`src/rtl/alu_flags_register_pkg.sv`:
```
// alu_flags_register_pkg: shared flag-word layout for the ALU, flag register and control unit.
// Revision: 1.0
`default_nettype none

package alu_flags_register_pkg;

   localparam int FLAGS_W = 5;

   localparam int FLAG_CF = 0;
   localparam int FLAG_PF = 1;
   localparam int FLAG_ZF = 2;
   localparam int FLAG_SF = 3;
   localparam int FLAG_OF = 4;

   // Declared MSB first so the packed bit positions match the FLAG_* indices.
   typedef struct packed {
      logic of_f;
      logic sf_f;
      logic zf_f;
      logic pf_f;
      logic cf_f;
   } flags_t;

   function automatic logic even_parity8(input logic [7:0] value);
      return ~^value;
   endfunction

endpackage

`default_nettype wire

```
`src/rtl/alu_flag_gen.sv`:
```
// alu_flag_gen: combinational ZF/SF/PF derivation from an ALU result.
// Revision: 1.0
`default_nettype none

module alu_flag_gen
   import alu_flags_register_pkg::*;
#(
   parameter int DATA_W = 8
) (
   input  logic [DATA_W-1:0] alu_result,
   output logic              zero_next,
   output logic              sign_next,
   output logic              parity_next
);

   // Parity follows the 8086 convention: low byte only, whatever DATA_W is.
   assign zero_next   = (alu_result == '0);
   assign sign_next   = alu_result[DATA_W-1];
   assign parity_next = even_parity8(alu_result[7:0]);

endmodule

`default_nettype wire

```
`src/rtl/alu_flags_register.sv`:
```
// alu_flags_register: ZF/SF/CF/OF/PF status register with ALU update and packed load.
// Revision: 1.0
`default_nettype none

module alu_flags_register
   import alu_flags_register_pkg::*;
#(
   parameter int DATA_W = 8
) (
   input  logic               clk,
   input  logic               rst,
   input  logic [DATA_W-1:0]  alu_result,
   input  logic               carry_in,
   input  logic               overflow_in,
   input  logic               update_flags,
   input  logic               flags_load,
   input  logic [FLAGS_W-1:0] flags_in,
   output logic               zero_flag,
   output logic               sign_flag,
   output logic               carry_flag,
   output logic               overflow_flag,
   output logic               parity_flag,
   output logic [FLAGS_W-1:0] flags_out
);

   flags_t r_flags;
   flags_t w_alu_flags;
   logic   w_zero_next;
   logic   w_sign_next;
   logic   w_parity_next;

   alu_flag_gen #(
      .DATA_W (DATA_W)
   ) u_flag_gen (
      .alu_result  (alu_result),
      .zero_next   (w_zero_next),
      .sign_next   (w_sign_next),
      .parity_next (w_parity_next)
   );

   always_comb begin
      w_alu_flags      = '0;
      w_alu_flags.cf_f = carry_in;
      w_alu_flags.pf_f = w_parity_next;
      w_alu_flags.zf_f = w_zero_next;
      w_alu_flags.sf_f = w_sign_next;
      w_alu_flags.of_f = overflow_in;
   end

   // Load outranks ALU update; every write replaces all five flags together.
   always_ff @(posedge clk or posedge rst) begin
      if (rst) begin
         r_flags <= '0;
      end else if (flags_load) begin
         r_flags <= flags_t'(flags_in);
      end else if (update_flags) begin
         r_flags <= w_alu_flags;
      end
   end

   assign flags_out     = r_flags;
   assign carry_flag    = flags_out[FLAG_CF];
   assign parity_flag   = flags_out[FLAG_PF];
   assign zero_flag     = flags_out[FLAG_ZF];
   assign sign_flag     = flags_out[FLAG_SF];
   assign overflow_flag = flags_out[FLAG_OF];

endmodule

`default_nettype wire

```
`config.mk`:
```
export PLATFORM = asap7
export DESIGN_NAME = alu_flags_register
export DESIGN_NICKNAME = d
export VERILOG_FILES = /design/src/rtl/alu_flags_register_pkg.sv /design/src/rtl/alu_flag_gen.sv /design/src/rtl/alu_flags_register.sv
export SDC_FILE = /design/constraint.sdc
export NUM_CORES = 1
export LEC_CHECK = 0
export BUFFER_PORTS_ARGS = -buffer_cell BUFx2_ASAP7_75t_R
export CORE_AREA = 1.2 1.2 5.3 5.5
export CORNER = WC
export DETAILED_ROUTE_END_ITERATION = 10
export DIE_AREA = 0 0 6.5 6.7
export PLACE_DENSITY = 0.71
export SYNTH_ARGS = -nofsm -noshare
export SYNTH_HDL_FRONTEND = slang
export SYNTH_SLANG_ARGS = --single-unit
```
`constraint.sdc`:
```
# times in ps, capacitances in fF
create_clock -name clk -period 560 [get_ports clk]
set_clock_uncertainty 5 [all_clocks]
set_input_delay 112 -clock clk [delete_from_list [all_inputs] [get_ports clk]]
set_output_delay 112 -clock clk [all_outputs]
set_load 1 [all_outputs]
```
==> results of run 1 <==
[worst reg2reg max path, stage by stage (launching register included)]
cell	delay, ps
DFFASRHQNx1	84
INVx1	28
OR3x1	28
OA21x2	31
OA21x2	31
[worst paths after layout]
path,from,end,slack (ps),cells after the start
worst min-delay path,rst,sign_flag$_DFFE_PP0P_,68,2
max in group asynchronous,rst,zero_flag$_DFFE_PP0P_,462,2
worst max register to register,parity_flag$_DFFE_PP0P_,parity_flag$_DFFE_PP0P_,325,4
worst max-delay path,sign_flag$_DFFE_PP0P_,flags_out[3],236,2
min in group clk,flags_in[3],sign_flag$_DFFE_PP0P_,84,2
worst min register to register,zero_flag$_DFFE_PP0P_,zero_flag$_DFFE_PP0P_,126,3
[synthesized netlist by cell type]
| cell type | n | area [um2] |
|---|---|---|
| OR4x1 | 1 | 0.102 |
| OAI21x1 | 1 | 0.117 |
| DFFASRHQNx1 | 5 | 1.90 |
| OR5x1 | 1 | 0.117 |
| NAND2x1 | 2 | 0.175 |
| XNOR2x2 | 6 | 0.962 |
| INVx1 | 8 | 0.350 |
| OA21x2 | 6 | 0.612 |
| OA211x2 | 1 | 0.117 |
| BUFx2 | 5 | 0.365 |
| BUFx3 | 1 | 0.0875 |
| NOR2x1 | 2 | 0.175 |
| OR3x1 | 3 | 0.262 |
| TIEHIx1 | 1 | 0.0437 |
| XNOR2x1 | 1 | 0.175 |
| AO21x1 | 1 | 0.0875 |
| AND2x2 | 2 | 0.175 |
[registers in the layout, summed over array words and instances, names as in the netlist]
name           cells
sign_flag          1
overflow_flag      1
parity_flag        1
carry_flag         1
zero_flag          1
[metal layers]
metal / up-vias / track usage (%) / wire length [um]
M7: - / 0 / 0
M6: 0 / 0 / 0
M5: 0 / 4.42 / 13
M4: 10 / 2.04 / 16
M3: 38 / 5.95 / 45
M2: 242 / 8.07 / 52
M1: 196 / - / -
[per-stage QoR]
step                hold WS (ps)  util, %  instance area (um2)
global route                64.5     53.3                 8.75
detailed placement           126     51.6                 8.46
floorplan                   94.5        -                 5.99
finish                      67.9     53.3                 8.75
global placement             126     51.6                 8.46
CTS                         67.5     53.3                 8.75
[final cells by class]
| class | count | area (um2) | share of cell area, % |
|---|---|---|---|
| Multi-Input combinational cell | 27 | 3.08 | 35.2 |
| Timing Repair Buffer | 28 | 2.04 | 23.3 |
| Sequential cell | 5 | 1.90 | 21.7 |
| Tap cell | 30 | 0.875 | 10.0 |
| Inverter | 8 | 0.350 | 4.00 |
| Clock buffer | 4 | 0.292 | 3.33 |
| Tie cell | 5 | 0.219 | 2.50 |
[power by group through the flow]
stage | Sequential, uW | Combinational (uW) | Clock, uW
after global placement | 8.61 | 11.4 | 0
final | 8.49 | 11.4 | 8.94
after floorplan | 8.56 | 8.04 | 0
after detailed placement | 8.61 | 11.5 | 0
after CTS | 8.49 | 11.5 | 9.05
after global routing | 8.56 | 12.1 | 9.71
[logic make-up (layout without fill, tap and decap cells)]
group	Yosys count	count (layout)	synth area share, %
AO/OA/AOI/OAI	9	9	16.0
XOR/XNOR	7	7	19.5
buffers and inverters	14	40	13.8
flip-flops	5	5	32.6
other	1	5	0.752
AND/OR/NAND/NOR	11	11	17.3
==> results.toml, run 1 <==
[status]
status = "completed"

[setup_path]
crit_path_start_kind = "flop"
path_cells = "INVx1 -> BUFx2"
path_max_fanout = 2
required_ps = 443
slowest_stage = "DFFASRHQNx1"
critPathBufInv = 2
cp-end-kind = "primary output"
critPathTopFamily = "flip-flops"
critical_path_class = "reg -> out"
arrival_ps = 207
max_stage_delay_ps = 97

[pwr]
vdd.ir_drop.worst_v = 0.000830
total_power_uw = 28.8
power.density_nw_per_um2 = 3290
pwr-share-clk_pct = 31.1
combPwrFrac_pct = 39.5
power.switching_uw = 8.31
leakagePower_uw = 0.0778
internal_power_uw = 20.4
seqPwrFrac_pct = 29.5
switching_share_pct = 28.9

[clock_tree]
clock-sinks = 5
root_buffer = "BUFx2"
clkTransAtPathRegs_ps = 19
cts_buffer_depth = 2
ctsHtreeMaxLevel = 1
cts_made_buffers = 3
postCtsHoldBufs = 0
post-cts-setup-buffers = 0
clkLatencyLatePin_ps = 52
cts_resized = 0
cts_tree = "done"

[global_routing]
grt_max_degree = 9
grt_pass1_wl_um = 208
grt_use_total_pct = 4.04
grt_overflow = 0
first_global_vias = 529

[synth]
synth_seq_area_share_pct = 32.6
synth_cell_types = 17
avgSynthCellArea_um2 = 0.124
synth_cells = 47
ys.warnings.count = 1
syn_area_um2 = 5.82
ys_ff_latch = 5

[place]
numPortBuffers = 28
post-place-ws_ps = 194
dpl.cell_count = 103
hpwl_um = 112
gp_congestion = 0.451

[routing]
ant_nets = 0
drc_errors = 0
vias_per_cell = 4.54
dr.pass1.iters = 1
drt_iter0_markers = 0
wirelength_um = 127
wire_per_inst_um = 1.19
via_count = 486

[floorplanning]
fp.dieW_um = 6.50
ios = 29
core-area_um2 = 16.4
core.rowCount = 15
initial_utilization_pct = 35.5
die_area_um2 = 43.6
dieHeight_um = 6.70

[sta]
tightest_slew_ps = 72.1
finalHoldViolations = 0
slew-limit-headroom_pct = 77.5
final.setup.tns_ps = 0
slew_viol_final = 0
setup_slack_ps = 236
rsz0062_at_grt = "false"
fmax_ghz = 3.09
fin_crit_ps = 324
setup_viol = 0
timing.final.crit_share_pct = 57.8

[layout]
fin_cells = 107
final_common_cell = "BUFx2"
syn_to_final_growth_pct = 50.4
n_antenna_cell = 0
fillers = 112
nets = 97
layout-drive-gt1-share_pct = 61.0
layout_common_cells = "BUFx2 (32), INVx1 (8), OA21x2 (6), XNOR2x2 (6)"

[min_path]
hold_path_class = "in -> async"

[run]
max_cap_viol_count = 0
No activity file was read; power rests on OpenSTA's default activity.
==> inputs of run 2 (changes only) <==
- clock period: 560 -> 310 ps (I/O delays scaled with it)
==> results.toml, run 2 (synthesized netlist as in run 1, its figures left out) <==
[status]
status = "completed"

[setup_path]
crit_path_start_kind = "flop"
path_max_fanout = 2
max_stage_delay_ps = 98
path_cells = "INVx1 -> BUFx2"
cp-end-kind = "primary output"
critPathTopFamily = "flip-flops"
r2r-start = "parity_flag$_DFFE_PP0P_"
arrival_ps = 207
slowest_stage = "DFFASRHQNx1"
critPathBufInv = 2
critical_path_class = "reg -> out"
required_ps = 243
crit_start = "overflow_flag$_DFFE_PP0P_"

[routing]
wirelength_um = 124
vias_per_cell = 4.47
ant_nets = 0
dr.pass1.iters = 2
drc_errors = 0
via_count = 483
drt_iter0_markers = 7
wire_per_inst_um = 1.15

[pwr]
internal_power_uw = 37.0
switching_share_pct = 28.5
total_power_uw = 51.8
power.density_nw_per_um2 = 5870
leakagePower_uw = 0.0787
combPwrFrac_pct = 39.7
seqPwrFrac_pct = 29.6
vdd.ir_drop.worst_v = 0.00122
power.switching_uw = 14.8
pwr-share-clk_pct = 30.7

[clock_tree]
root_buffer = "BUFx2"
ctsHtreeMaxLevel = 1
cts_buffer_depth = 2
postCtsHoldBufs = 0
cts_resized = 0
cts_tree = "done"
cts_made_buffers = 3
clock-sinks = 5
post-cts-setup-buffers = 0
clkTransAtPathRegs_ps = 19
clkLatencyLatePin_ps = 51

[sta]
rsz0062_at_grt = "false"
slew_viol_final = 0
fin_crit_ps = 274
tightest_slew_ps = 74.4
setup_viol = 0
slew-limit-headroom_pct = 76.7
finalHoldViolations = 0
timing.final.crit_share_pct = 88.4
fmax_ghz = 3.65
final.setup.tns_ps = 0

[place]
hpwl_um = 112
numPortBuffers = 28
placed_cell_area_um2 = 8.53
gp_congestion = 0.451

[floorplanning]
ios = 29
core-area_um2 = 16.4
initial_utilization_pct = 35.5
core.rowCount = 15
dieHeight_um = 6.70
fp.dieW_um = 6.50
die_area_um2 = 43.6

[layout]
n_antenna_cell = 0
final_common_cell = "BUFx2"
fillers = 112
utilization_pct = 53.8
final_area_um2 = 8.82
layout-drive-gt1-share_pct = 61.5
nets = 98
syn_to_final_growth_pct = 51.6
layout_common_cells = "BUFx2 (33), INVx1 (8), OA21x2 (6), XNOR2x2 (6)"

[global_routing]
grt_max_degree = 8
grt_pass1_wl_um = 206
grt_overflow = 0
first_global_vias = 519
grt_use_total_pct = 3.90

[min_path]
hold_path_class = "in -> async"

[run]
max_cap_viol_count = 0
-- run 2: cell types whose count changed in the layout (fill, tap and decap cells not counted), sizes merged --
cell,before,now
BUF,32,33
-- run 2: layout make-up --
cell class / count / area, um2 / share of cell area, %
clock buffers: 4 / 0.292 / 3.31
tie cells: 5 / 0.219 / 2.48
inverters: 8 / 0.350 / 3.97
multi-input cells: 27 / 3.08 / 34.9
well taps: 30 / 0.875 / 9.92
repair buffers: 29 / 2.11 / 24.0
flip-flops and latches: 5 / 1.90 / 21.5
-- run 2: power groups by stage --
stage / Clock, uW / Sequential [uW] / Combinational (uW)
after detailed placement: 0 / 15.5 / 20.8
after floorplan: 0 / 15.5 / 14.5
after global routing: 17.2 / 15.4 / 21.8
final: 15.9 / 15.3 / 20.6
after global placement: 0 / 15.5 / 20.6
after CTS: 16.2 / 15.3 / 20.9
-- run 2: path summary, 6_finish.rpt --
check / end / slack, ps / cells after the start
setup / recovery: flags_out[4] / 36 / 2
hold / removal: parity_flag$_DFFE_PP0P_ / 19 / 2
setup reg to reg: parity_flag$_DFFE_PP0P_ / 75 / 4
hold reg to reg: zero_flag$_DFFE_PP0P_ / 124 / 3
max in group asynchronous: zero_flag$_DFFE_PP0P_ / 260 / 2
min in group clk: sign_flag$_DFFE_PP0P_ / 36 / 2
-- run 2: metal layers --
layer / vias to the layer above / routed length [um] / track usage, %
M7: - / 0 / 0
M6: 0 / 0 / 0
M2: 234 / 48 / 8.06
M3: 41 / 42 / 5.72
M1: 199 / - / -
M4: 9 / 22 / 2.42
M5: 0 / 11 / 3.50
-- run 2: worst register-to-register path: cells and delay by family, from the launching register on --
kind,cells,stage delay [ps]
buf+inv,1,28
compound gates,2,62
flops,1,84
simple gates,1,29
-- run 2: through the flow --
stage / instances / hold WS [ps] / setup WS [ps]
2_1_floorplan: 51 / 44.5 / 28.3
3_3_place_gp: 104 / 76.9 / -4.08
3_5_place_dp: 104 / 77.2 / -5.66
4_1_cts: 108 / 18.8 / 34.6
5_1_grt: 108 / 17.1 / 24.7
6_report: 108 / 18.9 / 36.0
==> inputs of run 3 (changes only) <==
- CELL_PAD_IN_SITES_DETAIL_PLACEMENT: not set -> 2
- CELL_PAD_IN_SITES_GLOBAL_PLACEMENT: not set -> 2
- CORE_AREA: 1.2 1.2 5.3 5.5 -> not set
- CORE_UTILIZATION: not set -> 23
- DIE_AREA: 0 0 6.5 6.7 -> not set
- PLACE_DENSITY: 0.71 -> 0.8
==> results.toml, run 3 (synthesized netlist as in run 1, its figures left out) <==
[setup_path]
path_cells = "INVx1 -> BUFx2"
slowest_stage = "DFFASRHQNx1"
critPathBufInv = 2
path_max_fanout = 2
max_stage_delay_ps = 98
crit_cells = 2
critical_path_class = "reg -> out"
arrival_ps = 207
cp-end-kind = "primary output"
reg2reg_depth = 4
required_ps = 243
critPathTopFamily = "flip-flops"
crit_path_start_kind = "flop"

[pwr]
power.density_nw_per_um2 = 5790
leakagePower_uw = 0.0787
switching_share_pct = 28.9
seqPwrFrac_pct = 29.4
vdd.ir_drop.worst_v = 0.00157
internal_power_uw = 37.0
power.switching_uw = 15.1
pwr-share-clk_pct = 31.0
combPwrFrac_pct = 39.6

[layout]
final_area_um2 = 9.00
regArea_um2 = 1.90
utilization_pct = 37.3
final_common_cell = "BUFx2"
n_antenna_cell = 0
syn_to_final_growth_pct = 54.6
multi_input_area_um2 = 3.08
fillers = 166
layout-drive-gt1-share_pct = 61.5
nets = 98
layout_common_cells = "BUFx2 (33), INVx1 (8), OA21x2 (6), XNOR2x2 (6)"

[routing]
drc_errors = 0
ant_nets = 0
dr_wl_m3_um = 56
drt_iter0_markers = 0
wl_m2_um = 58
dr.pass1.iters = 1
via_count = 485
wl_m4_um = 18
wirelength_um = 138
wire_per_inst_um = 1.21
vias_per_cell = 4.25

[floorplanning]
die_area_um2 = 49.4
core.rowCount = 18
initial_utilization_pct = 24.1
core-area_um2 = 24.1
ios = 29
fp.dieW_um = 7.03
dieHeight_um = 7.03

[place]
hpwl_um = 128
placed_cell_area_um2 = 8.70
numPortBuffers = 28
gp_congestion = 0.458

[clock_tree]
cts_made_buffers = 3
cts_buffer_depth = 2
cts_tree = "done"
postCtsHoldBufs = 0
clkLatencyLatePin_ps = 51
post-cts-setup-buffers = 0
clkTransAtPathRegs_ps = 19
cts_resized = 0
clock-sinks = 5
root_buffer = "BUFx2"
ctsHtreeMaxLevel = 1

[sta]
fmax_ghz = 3.65
rsz0062_at_grt = "false"
slew-limit-headroom_pct = 76.7
fin_crit_ps = 274
setup_viol = 0
slew_viol_final = 0
finalHoldViolations = 0
timing.final.crit_share_pct = 88.4
tightest_slew_ps = 74.6

[global_routing]
first_global_vias = 535
grt_max_degree = 8
grt_use_total_pct = 3.83
grt_pass1_wl_um = 236
grt_overflow = 0

[run]
max_cap_viol_count = 0

[status]
status = "completed"

[min_path]
hold_path_class = "in -> async"
## run 3: power groups by stage
| stage | clock [uW] | sequential, uW | combinational [uW] |
|---|---|---|---|
| after global routing | 16.7 | 15.4 | 22.0 |
| after CTS | 16.4 | 15.3 | 21.1 |
| after floorplan | 0 | 15.5 | 14.5 |
| after detailed placement | 0 | 15.6 | 21.0 |
| after global placement | 0 | 15.5 | 20.8 |
| final | 16.2 | 15.3 | 20.6 |
## run 3: worst register-to-register path: cells and delay by family (launching register included)
kind                   cells  stage delay (ps)
AOI/OAI and AO/OA          2               61
DFF                        1               85
and+or+nand+nor            1               29
buffers and inverters      1               28
## run 3: worst paths after layout
| kind | slack, ps | startpoint | end |
|---|---|---|---|
| max | 36 | sign_flag$_DFFE_PP0P_ | flags_out[3] |
| min | 18 | rst | overflow_flag$_DFFE_PP0P_ |
| max reg2reg | 74 | parity_flag$_DFFE_PP0P_ | parity_flag$_DFFE_PP0P_ |
| min reg2reg | 125 | zero_flag$_DFFE_PP0P_ | zero_flag$_DFFE_PP0P_ |
| max in group asynchronous | 261 | rst | sign_flag$_DFFE_PP0P_ |
| min in group clk | 35 | flags_in[3] | sign_flag$_DFFE_PP0P_ |
## run 3: layout make-up
type                            instances  share of cell area [%]
Sequential cell                         5                    21.1
Clock buffer                            4                    3.24
Inverter                                8                    3.89
Tie cell                                5                    2.43
Timing Repair Buffer                   29                    23.5
Tap cell                               36                    11.7
Multi-Input combinational cell         27                    34.2
## run 3: routing by layer
layer | track usage (%) | share of wire (%) | up-vias
M7 | 0 | 0 | -
M6 | 0 | 0 | 0
M5 | 2.07 | 3.6 | 0
M4 | 2.11 | 13 | 8
M3 | 6.74 | 41 | 35
M2 | 8.11 | 42 | 244
M1 | - | - | 198
## run 3: through the flow
| step | setup WS, ps | hold slack (ps) | total power [uW] | std cells | TNS, ps |
|---|---|---|---|---|---|
| finish | 36.0 | 18.4 | 52.1 | 114 | 0 |
| global route | 28.0 | 20.2 | 54.2 | 114 | 0 |
| detailed placement | -5.05 | 78.6 | 36.6 | 110 | -5.05 |
| global placement | -4.81 | 77.6 | 36.3 | 110 | -4.81 |
| CTS | 34.1 | 19.2 | 52.8 | 114 | 0 |
| floorplan | 28.3 | 44.5 | 30.0 | 51 | 0 |
